$ cat config.mk
export PLATFORM = asap7
export DESIGN_NAME = det_3x3_seq
export DESIGN_NICKNAME = d
export VERILOG_FILES = /design/src/rtl/det_3x3_seq_pkg.sv /design/src/rtl/det_3x3_seq_mod_mult.sv /design/src/rtl/det_3x3_seq.sv
export SDC_FILE = /design/constraint.sdc
export NUM_CORES = 1
export LEC_CHECK = 0
export ABC_AREA = 0
export ABC_CLOCK_PERIOD_IN_PS = 2600
export CELL_PAD_IN_SITES_DETAIL_PLACEMENT = 1
export CELL_PAD_IN_SITES_GLOBAL_PLACEMENT = 2
export CORE_MARGIN = 1
export CORE_UTILIZATION = 47
export CORNER = WC
export CTS_BUF_LIST = BUFx8_ASAP7_75t_R
export CTS_CLUSTER_SIZE = 10
export DETAILED_ROUTE_END_ITERATION = 16
export DONT_BUFFER_PORTS = 1
export PLACE_DENSITY_LB_ADDON = 0.1
export SYNTH_ARGS = -nofsm -noshare
export SYNTH_HDL_FRONTEND = slang
export SYNTH_SLANG_ARGS = --single-unit
export TNS_END_PERCENT = 10
$ cat constraint.sdc
# times in ps, capacitances in fF
create_clock -name clk -period 2600 [get_ports clk]
set_input_delay 260 -clock clk [delete_from_list [all_inputs] [get_ports clk]]
set_output_delay 260 -clock clk [all_outputs]
set_load 1 [all_outputs]
$ cat src/rtl/det_3x3_seq_pkg.sv
// Shared definitions for the sequential 3x3 determinant blocks: default width,
// controller state encoding and the step indices of the product schedule.
package det_3x3_seq_pkg;

    localparam int DET_DATA_W = 8;
    localparam int DET_STEP_W = 4;

    localparam logic [1:0] ST_IDLE = 2'd0;
    localparam logic [1:0] ST_CALC = 2'd1;
    localparam logic [1:0] ST_DONE = 2'd2;

    localparam logic [3:0] STEP_EI  = 4'd0;
    localparam logic [3:0] STEP_FH  = 4'd1;
    localparam logic [3:0] STEP_DI  = 4'd2;
    localparam logic [3:0] STEP_FG  = 4'd3;
    localparam logic [3:0] STEP_DH  = 4'd4;
    localparam logic [3:0] STEP_EG  = 4'd5;
    localparam logic [3:0] STEP_AM1 = 4'd6;
    localparam logic [3:0] STEP_BM2 = 4'd7;
    localparam logic [3:0] STEP_CM3 = 4'd8;

    function automatic logic is_last_step(input logic [3:0] step);
        return step == STEP_CM3;
    endfunction

endpackage

$ cat src/rtl/det_3x3_seq_mod_mult.sv
// Combinational DATA_W x DATA_W multiplier returning the product modulo
// 2^DATA_W and a flag raised when the true product does not fit.
module mod_mult
    import det_3x3_seq_pkg::*;
#(
    parameter int DATA_W = DET_DATA_W
) (
    input  logic [DATA_W-1:0] i_a,
    input  logic [DATA_W-1:0] i_b,
    output logic [DATA_W-1:0] o_prod,
    output logic              o_flag_overflow
);

    logic [2*DATA_W-1:0] w_full;

    assign w_full          = {{DATA_W{1'b0}}, i_a} * {{DATA_W{1'b0}}, i_b};
    assign o_prod          = w_full[DATA_W-1:0];
    assign o_flag_overflow = |w_full[2*DATA_W-1:DATA_W];

endmodule

$ cat src/rtl/det_3x3_seq.sv
// Sequential 3x3 determinant: one shared multiplier, nine products per job,
// cofactor expansion along the first row, all arithmetic modulo 2^DATA_W.
module det_3x3_seq
    import det_3x3_seq_pkg::*;
#(
    parameter int DATA_W = DET_DATA_W
) (
    input  logic              clk,
    input  logic              rst_n,
    input  logic              start,
    input  logic [DATA_W-1:0] a,
    input  logic [DATA_W-1:0] b,
    input  logic [DATA_W-1:0] c,
    input  logic [DATA_W-1:0] d,
    input  logic [DATA_W-1:0] e,
    input  logic [DATA_W-1:0] f,
    input  logic [DATA_W-1:0] g,
    input  logic [DATA_W-1:0] h,
    input  logic [DATA_W-1:0] i,
    output logic              busy,
    output logic              done,
    output logic [DATA_W-1:0] resultado,
    output logic              flag_overflow,
    output logic [1:0]        o_dbg_state,
    output logic [3:0]        o_dbg_step
);

    // Handshake: start is accepted only on an edge where busy is low; the
    // matrix is captured on that edge. done pulses one cycle with resultado
    // valid; starts seen while busy are dropped, never queued.

    logic [1:0]        r_state;
    logic [3:0]        r_step;
    logic [DATA_W-1:0] r_a, r_b, r_c, r_d, r_e, r_f, r_g, r_h, r_i;
    logic [DATA_W-1:0] r_m1, r_m2, r_m3;
    logic [DATA_W-1:0] r_acc;
    logic [DATA_W-1:0] r_result;
    logic              r_ovf;

    logic [DATA_W-1:0] w_op_x;
    logic [DATA_W-1:0] w_op_y;
    logic [DATA_W-1:0] w_prod;
    logic              w_prod_ovf;

    always_comb begin
        w_op_x = '0;
        w_op_y = '0;
        case (r_step)
            STEP_EI:  begin w_op_x = r_e; w_op_y = r_i;  end
            STEP_FH:  begin w_op_x = r_f; w_op_y = r_h;  end
            STEP_DI:  begin w_op_x = r_d; w_op_y = r_i;  end
            STEP_FG:  begin w_op_x = r_f; w_op_y = r_g;  end
            STEP_DH:  begin w_op_x = r_d; w_op_y = r_h;  end
            STEP_EG:  begin w_op_x = r_e; w_op_y = r_g;  end
            STEP_AM1: begin w_op_x = r_a; w_op_y = r_m1; end
            STEP_BM2: begin w_op_x = r_b; w_op_y = r_m2; end
            STEP_CM3: begin w_op_x = r_c; w_op_y = r_m3; end
            default:  begin w_op_x = '0;  w_op_y = '0;   end
        endcase
    end

    mod_mult #(
        .DATA_W (DATA_W)
    ) u_mult (
        .i_a             (w_op_x),
        .i_b             (w_op_y),
        .o_prod          (w_prod),
        .o_flag_overflow (w_prod_ovf)
    );

    always_ff @(posedge clk or negedge rst_n) begin
        if (!rst_n) begin
            r_state  <= ST_IDLE;
            r_step   <= '0;
            r_a      <= '0;
            r_b      <= '0;
            r_c      <= '0;
            r_d      <= '0;
            r_e      <= '0;
            r_f      <= '0;
            r_g      <= '0;
            r_h      <= '0;
            r_i      <= '0;
            r_m1     <= '0;
            r_m2     <= '0;
            r_m3     <= '0;
            r_acc    <= '0;
            r_result <= '0;
            r_ovf    <= 1'b0;
        end else begin
            case (r_state)
                ST_IDLE: begin
                    if (start) begin
                        r_a     <= a;
                        r_b     <= b;
                        r_c     <= c;
                        r_d     <= d;
                        r_e     <= e;
                        r_f     <= f;
                        r_g     <= g;
                        r_h     <= h;
                        r_i     <= i;
                        r_ovf   <= 1'b0;
                        r_step  <= STEP_EI;
                        r_state <= ST_CALC;
                    end
                end
                ST_CALC: begin
                    r_ovf <= r_ovf | w_prod_ovf;
                    // Minors are built in place: first product loads, second subtracts.
                    case (r_step)
                        STEP_EI:  r_m1  <= w_prod;
                        STEP_FH:  r_m1  <= r_m1 - w_prod;
                        STEP_DI:  r_m2  <= w_prod;
                        STEP_FG:  r_m2  <= r_m2 - w_prod;
                        STEP_DH:  r_m3  <= w_prod;
                        STEP_EG:  r_m3  <= r_m3 - w_prod;
                        STEP_AM1: r_acc <= w_prod;
                        STEP_BM2: r_acc <= r_acc - w_prod;
                        STEP_CM3: begin
                            r_acc    <= r_acc + w_prod;
                            r_result <= r_acc + w_prod;
                        end
                        default:  r_acc <= r_acc;
                    endcase
                    if (is_last_step(r_step)) begin
                        r_step  <= '0;
                        r_state <= ST_DONE;
                    end else begin
                        r_step <= r_step + 4'd1;
                    end
                end
                ST_DONE: begin
                    r_state <= ST_IDLE;
                end
                default: begin
                    r_state <= ST_IDLE;
                    r_step  <= '0;
                end
            endcase
        end
    end

    assign busy          = (r_state != ST_IDLE);
    assign done          = (r_state == ST_DONE);
    assign resultado     = r_result;
    assign flag_overflow = r_ovf;
    assign o_dbg_state   = r_state;
    assign o_dbg_step    = r_step;

endmodule

==> results.py, run 1 <==
metrics = {
    "yosys": {
        "ys_ff_latch": 119,
        "synth-main-ff-cell": "DFFASRHQNx1",
        "yosysSeqAreaShare_pct": 32.14,
        "syn_area_per_cell_um2": 0.1320,
        "ys_types": 47,
        "ys_warn_count": 1,
        "syn_area_um2": 140.4,
        "synth_async_sr_flop_share_pct": 100.0,
        "synthCells": 1063,
    },
    "hold_path": {
        "holdPathStages": 1,
        "min_to": "r_m1[2]",
        "min-delay-start": "r_m1[2]",
        "hp-class": "flop to flop",
    },
    "cts": {
        "h-tree-depth": 4,
        "cts_tree": "built",
        "cts_setup_buffers": 0,
        "cts_root_buf": "BUFx8",
        "cts.path.max_buffers": 2,
        "clock_latency_ps": 92,
        "numCtsBuffers": 17,
        "post_cts_resized": 0,
        "holdBufCountCts": 0,
        "clkTransAtPathRegs_ps": 22,
        "cts_sinks": 119,
    },
    "detailed_routing": {
        "detail_route.wirelength.m2_um": 1337,
        "drc": 0,
        "wl_m4_um": 302,
        "firstDrtPassIters": 4,
        "post_drt_wl_per_cell_um": 2.596,
        "ant_nets": 0,
        "vias_per_cell": 7.626,
        "drtIter0Drc": 413,
        "routed_wl_um": 3338,
        "dr_wl_m3_um": 1623,
        "vias": 9807,
    },
    "setup_path": {
        "required_ps": 2683,
        "reg2regPathDepth": 26,
        "crit_path_end_kind": "flop",
        "crit_buf_inv": 5,
        "critical_path_class": "flop to flop",
        "timing.rr.start": "o_dbg_step[2]",
        "critical_path.slowest_cell": "FAx1",
        "startpoint_type": "flop",
        "cp.arrival_ps": 1805,
        "regToRegSetupSlack_ps": 879,
        "worstPathMaxFanout": 52,
        "path_delay_family": "adder cells",
        "r2r-end": "flag_overflow",
        "slowest_delay_ps": 129,
    },
    "cells_and_area": {
        "drive_gt1_share_pct": 27.84,
        "area_growth_syn_to_layout_pct": 6.170,
        "n_antenna_cell": 0,
        "final_cells": 1286,
        "fin_nets": 1285,
        "n_fill_cell": 2028,
        "stdcell_area_um2": 149.0,
    },
    "run": {
        "max_cap_viol_count": 0,
    },
    "grt": {
        "grt_usage_pct": 11.29,
        "grt_pass1_vias": 9265,
        "grt_pass1_wl_um": 5166,
        "grt_max_degree": 120,
        "grt_overflow": 0,
    },
    "floorplan": {
        "initial_core_util_pct": 47.90,
        "die_h_um": 19.28,
        "rows": 63,
        "core_area_um2": 293.0,
        "ios": 92,
        "die_w_um": 19.28,
        "fp.dieArea_um2": 371.8,
    },
    "timing": {
        "rsz0062_at_grt": "no",
        "period_minus_slack_ps": 1721,
        "max_slew.worst_pin.slew_ps": 242.5,
        "hold_viol": 0,
        "slew_viol_final": 0,
        "finalSetupTns_ps": 0,
        "clock_skew_ps": 7.169,
        "setup_viol_count_final": 0,
        "slew_headroom_pct": 24.22,
        "fmax_ghz": 0.5809,
        "fin_crit_sh_pct": 66.21,
    },
    "place": {
        "dp_hpwl_um": 2541,
        "dp.cells": 1256,
        "io_buffers": 0,
        "dpl_cell_area_um2": 144.5,
        "gp_congestion": 0.5827,
    },
    "run_status": {
        "status": "complete, no violations",
    },
}
stage by stage:
step	worst slack (ps)	utilization (%)	hold slack, ps
4_1_cts	880.0	50.86	85.52
6_report	878.6	50.86	84.32
5_1_grt	806.0	50.86	87.96
3_3_place_gp	913.3	49.31	84.03
3_5_place_dp	886.0	49.31	84.07
2_1_floorplan	1173	-	80.67
logic make-up after synthesis:
family,after synthesis,synth area share [%]
simple gates,328,20.85
compound gates,298,23.42
buf+inv,197,8.227
flops,119,32.14
fa+ha+maj,75,10.18
xor+xnor,45,5.152
other cells,1,0.03116
synth_stat cells (2+ instances only):
cell	n	share of area, %
AO222x2	2	0.25
OAI22x1	15	1.6
AOI21x1	14	1.2
INVx1	131	4.1
AO32x1	10	0.83
BUFx2	44	2.3
MAJx2	14	1.3
AOI211x1	3	0.37
OA222x2	10	1.2
XOR2x2	10	1.1
AND2x2	99	6.2
NOR2x1	72	4.5
OR2x2	18	1.1
AND3x1	29	1.8
AND4x1	9	0.65
OA21x2	28	2.0
OAI21x1	15	1.2
BUFx6f	7	0.73
AO22x2	2	0.21
OA22x2	7	0.73
OA31x2	4	0.62
BUFx3	6	0.37
FAx1	61	8.9
AO21x1	131	8.2
DFFASRHQNx1	119	32
OR4x1	4	0.29
OA211x2	44	3.7
XNOR2x2	34	3.9
OR3x1	33	2.1
AOI22x1	5	0.52
BUFx4f	2	0.17
NAND2x1	57	3.6
BUFx12f	2	0.37
AO221x1	6	0.62
INVx2	4	0.17
per-layer routing:
metal / part of all wire, % / up-vias / global-route usage, %
M1: - / 3489 / -
M5: 2.2 / 0 / 2.703
M3: 49 / 515 / 22.14
M7: 0 / - / 0
M2: 40 / 5732 / 27.03
M4: 9.0 / 71 / 3.586
M6: 0 / 0 / 0
cell usage in the layout, fill, tap and decap left out, drive strengths merged, types with 4 or more instances in the layout:
cell and n:
NAND2 58, TIEHI 119, NOR2 73, OA22 7, XOR2 10, OA31 4, OAI22 15, MAJ 14
AND4 9, OR4 4, OA222 10, OA211 44, AND2 100, AO221 6, INV 143, AND3 30
OR2 19, AO21 131, OA21 28, BUF 33, XNOR2 35, FA 61, AOI21 14, AOI22 5
OR3 33, AO32 10, DFFASRHQN 119, OAI21 15
flip-flops by register name, summed over array words and instances (netlist names):
name / count
r_a: 8
r_acc: 8
r_b: 8
r_c: 8
r_d: 8
r_e: 8
r_f: 8
r_g: 8
r_h: 8
r_i: 8
r_m1: 8
r_m2: 8
r_m3: 8
resultado: 8
o_dbg_step: 4
o_dbg_state: 2
flag_overflow: 1
worst register-to-register path: cells and delay by family (launching register included):
kind,cells,stage delay (ps)
XOR/XNOR,1,68
buffers and inverters,5,384
flip-flops,1,81
AO/OA/AOI/OAI,6,324
AND/OR/NAND/NOR,6,341
adder cells (fa/ha/maj),8,516
worst max path at each step:
stage,startpoint,end,slack (ps),cells after the start
2_1_floorplan,o_dbg_step[0],r_m2[7],1173,24
3_3_place_gp,o_dbg_step[2],flag_overflow,913,26
3_5_place_dp,o_dbg_step[2],flag_overflow,886,26
4_1_cts,o_dbg_step[2],flag_overflow,880,26
5_1_grt,o_dbg_step[2],flag_overflow,806,26
6_report,o_dbg_step[2],flag_overflow,879,26
cell type report:
class                   count  area (um^2)  share of cell area [%]
clock buffers              23        4.024                   2.700
repair buffers             10       0.7873                  0.5283
well taps                 126        3.674                   2.466
flip-flops and latches    119        45.11                   30.27
clock inverters             7       0.5249                  0.3522
tie cells                 119        5.205                   3.493
multi-input cells         746        83.66                   56.14
inverters                 136        6.036                   4.050
Power of run 1 is left out: the tool's default activity adds up to more than one toggle a clock period on the data nets, which glitch-free logic cannot reach.
==> inputs of run 2 (changes only) <==
- ABC_CLOCK_PERIOD_IN_PS: 2600 -> 1600
- CORE_UTILIZATION: 47 -> 44
- clock period: 2600 -> 1600 ps (I/O delays scaled with it)
==> run 2 against run 1 <==
Compared with the run above: hold slack worse by 51 ps; sequential share of layout area is 0.29 points lower; first-iteration DRC count is 32% lower; via count is 1.1% higher; largest cell class unchanged; flip-flop and latch count stayed put; non-clock buffer count is 15 higher; global-route usage is 0.66 points lower; highest routed layer unchanged; critical path depth is 3 lower; final area is 0.97% higher; core utilization is 2.7 points lower; register-to-register slack worse by 810 ps; final cell count is 1.6% higher.
==> results.py, run 2 (synthesis gave the netlist of run 1 again) <==
metrics = {
    "run_status": {
        "status": "complete, no violations",
    },
    "timing": {
        "setup_viol_count_final": 0,
        "fin_crit_sh_pct": 95.61,
        "period_minus_slack_ps": 1530,
        "rsz0062_at_grt": "no",
        "finalSetupTns_ps": 0,
        "slew_headroom_pct": 20.51,
        "max_slew.worst_pin.slew_ps": 254.4,
        "fmax_ghz": 0.6537,
        "slew_viol_final": 0,
        "hold_viol": 0,
        "clock_skew_ps": 6.219,
    },
    "grt": {
        "grtUsagem3_pct": 20.26,
        "grt_pass1_wl_um": 5160,
        "busiest_layer": "M2",
        "grt_overflow": 0,
        "grt_max_degree": 120,
        "grt_usage_pct": 10.63,
        "grtUsagem4_pct": 3.484,
        "use_m2_pct": 26.32,
        "grt_pass1_vias": 9238,
    },
    "cts": {
        "cts_sinks": 119,
        "h-tree-depth": 4,
        "cts.path.max_buffers": 2,
        "clock_latency_ps": 93,
        "numCtsBuffers": 17,
        "clkTransAtPathRegs_ps": 24,
        "cts_root_buf": "BUFx8",
        "cts_tree": "built",
        "holdBufCountCts": 0,
    },
    "place": {
        "io_buffers": 0,
        "dp_hpwl_um": 2565,
        "gp_congestion": 0.5836,
    },
    "setup_path": {
        "critical_path_class": "flop to flop",
        "cp.arrival_ps": 1614,
        "cp-startpoint": "o_dbg_step[0]",
        "reg2regPathDepth": 23,
        "timing.rr.start": "o_dbg_step[0]",
        "crit_path_end_kind": "flop",
        "worstPathMaxFanout": 22,
        "startpoint_type": "flop",
        "required_ps": 1685,
    },
    "detailed_routing": {
        "vias_per_cell": 7.582,
        "drtIter0Drc": 279,
        "ant_nets": 0,
        "routed_wl_um": 3336,
        "drc": 0,
        "vias": 9910,
        "post_drt_wl_per_cell_um": 2.552,
        "firstDrtPassIters": 4,
    },
    "floorplan": {
        "die_h_um": 19.86,
        "fp.dieArea_um2": 394.4,
        "initial_core_util_pct": 44.88,
        "rows": 65,
        "core_area_um2": 312.7,
        "die_w_um": 19.86,
        "ios": 92,
    },
    "cells_and_area": {
        "area_growth_syn_to_layout_pct": 7.199,
        "fin_nets": 1300,
        "n_antenna_cell": 0,
        "final_cell_mix": "131 x AO21x1, 131 x INVx1, 119 x DFFASRHQNx1, 119 x TIEHIx1, 99 x AND2x2",
        "drive_gt1_share_pct": 28.89,
    },
    "run": {
        "max_cap_viol_count": 0,
    },
    "hold_path": {
        "hp-class": "primary input to async pin",
    },
}
## run 2: changes by cell type in the layout (fill, tap and decap cells not counted), sizes merged
cell / delta
INV: +5
CKINVDC: +1
BUF: +11
## run 2: path summary, 6_finish.rpt
kind / end / slack (ps)
worst max-delay path: flag_overflow / 70
worst max register to register: flag_overflow / 70
worst min-delay path: r_a[2] / 34
worst min register to register: r_m1[2] / 87
min in group clk: r_h[6] / 71
max in group asynchronous: r_acc[5] / 1484
## run 2: final cells by class
type	instances	area, um^2
inverter	136	6.036
tie	119	5.205
tap	130	3.791
sequential	119	45.11
fill	2113	162.3
multi-input combinational	746	83.66
clock inverter	13	1.385
timing repair buffer	25	1.954
clock buffer	19	3.324
## run 2: what timing repair did
action,4_1_cts,5_1_grt
setup buffers,0,2
endpoints found under the hold margin,0,0
gates resized for setup,0,2
setup endpoints to repair,0,1
## run 2: worst max-delay path: stages, from the launching register on
cell and delay (ps):
DFFASRHQNx1 127, BUFx2 94, AND2x4 63, OA211x2 57
OA31x2 38, OR3x1 64, BUFx2 54, AND2x2 42
FAx1 101, XOR2x2 71, FAx1 57, INVx1 26
FAx1 162, MAJx2 73, MAJx2 48, MAJx2 46
MAJx2 49, OR2x2 42, AO32x1 51, OR2x2 38
AO221x1 54, OA211x2 60, OR4x1 58, OA31x2 38
## run 2: per-stage QoR
step                cell area, um^2  util (%)  hold slack, ps  cells  worst slack, ps
global placement              145.6     46.55           84.38   1273            67.60
global route                  150.5     48.11           26.72   1307            16.09
finish                        150.5     48.11           33.77   1307            70.30
CTS                           150.3     48.05           28.91   1305            44.59
detailed placement            145.6     46.55           85.42   1273            49.17
floorplan                     145.5         -           80.67   1181            172.5
## run 2: routing by layer
metal	share of wire (%)	wire length, um
M2	43	1423
M3	47	1562
M4	8.7	289
M5	1.8	61
M6	0	0
M7	0	0
Power of run 2 is left out for the same reason.
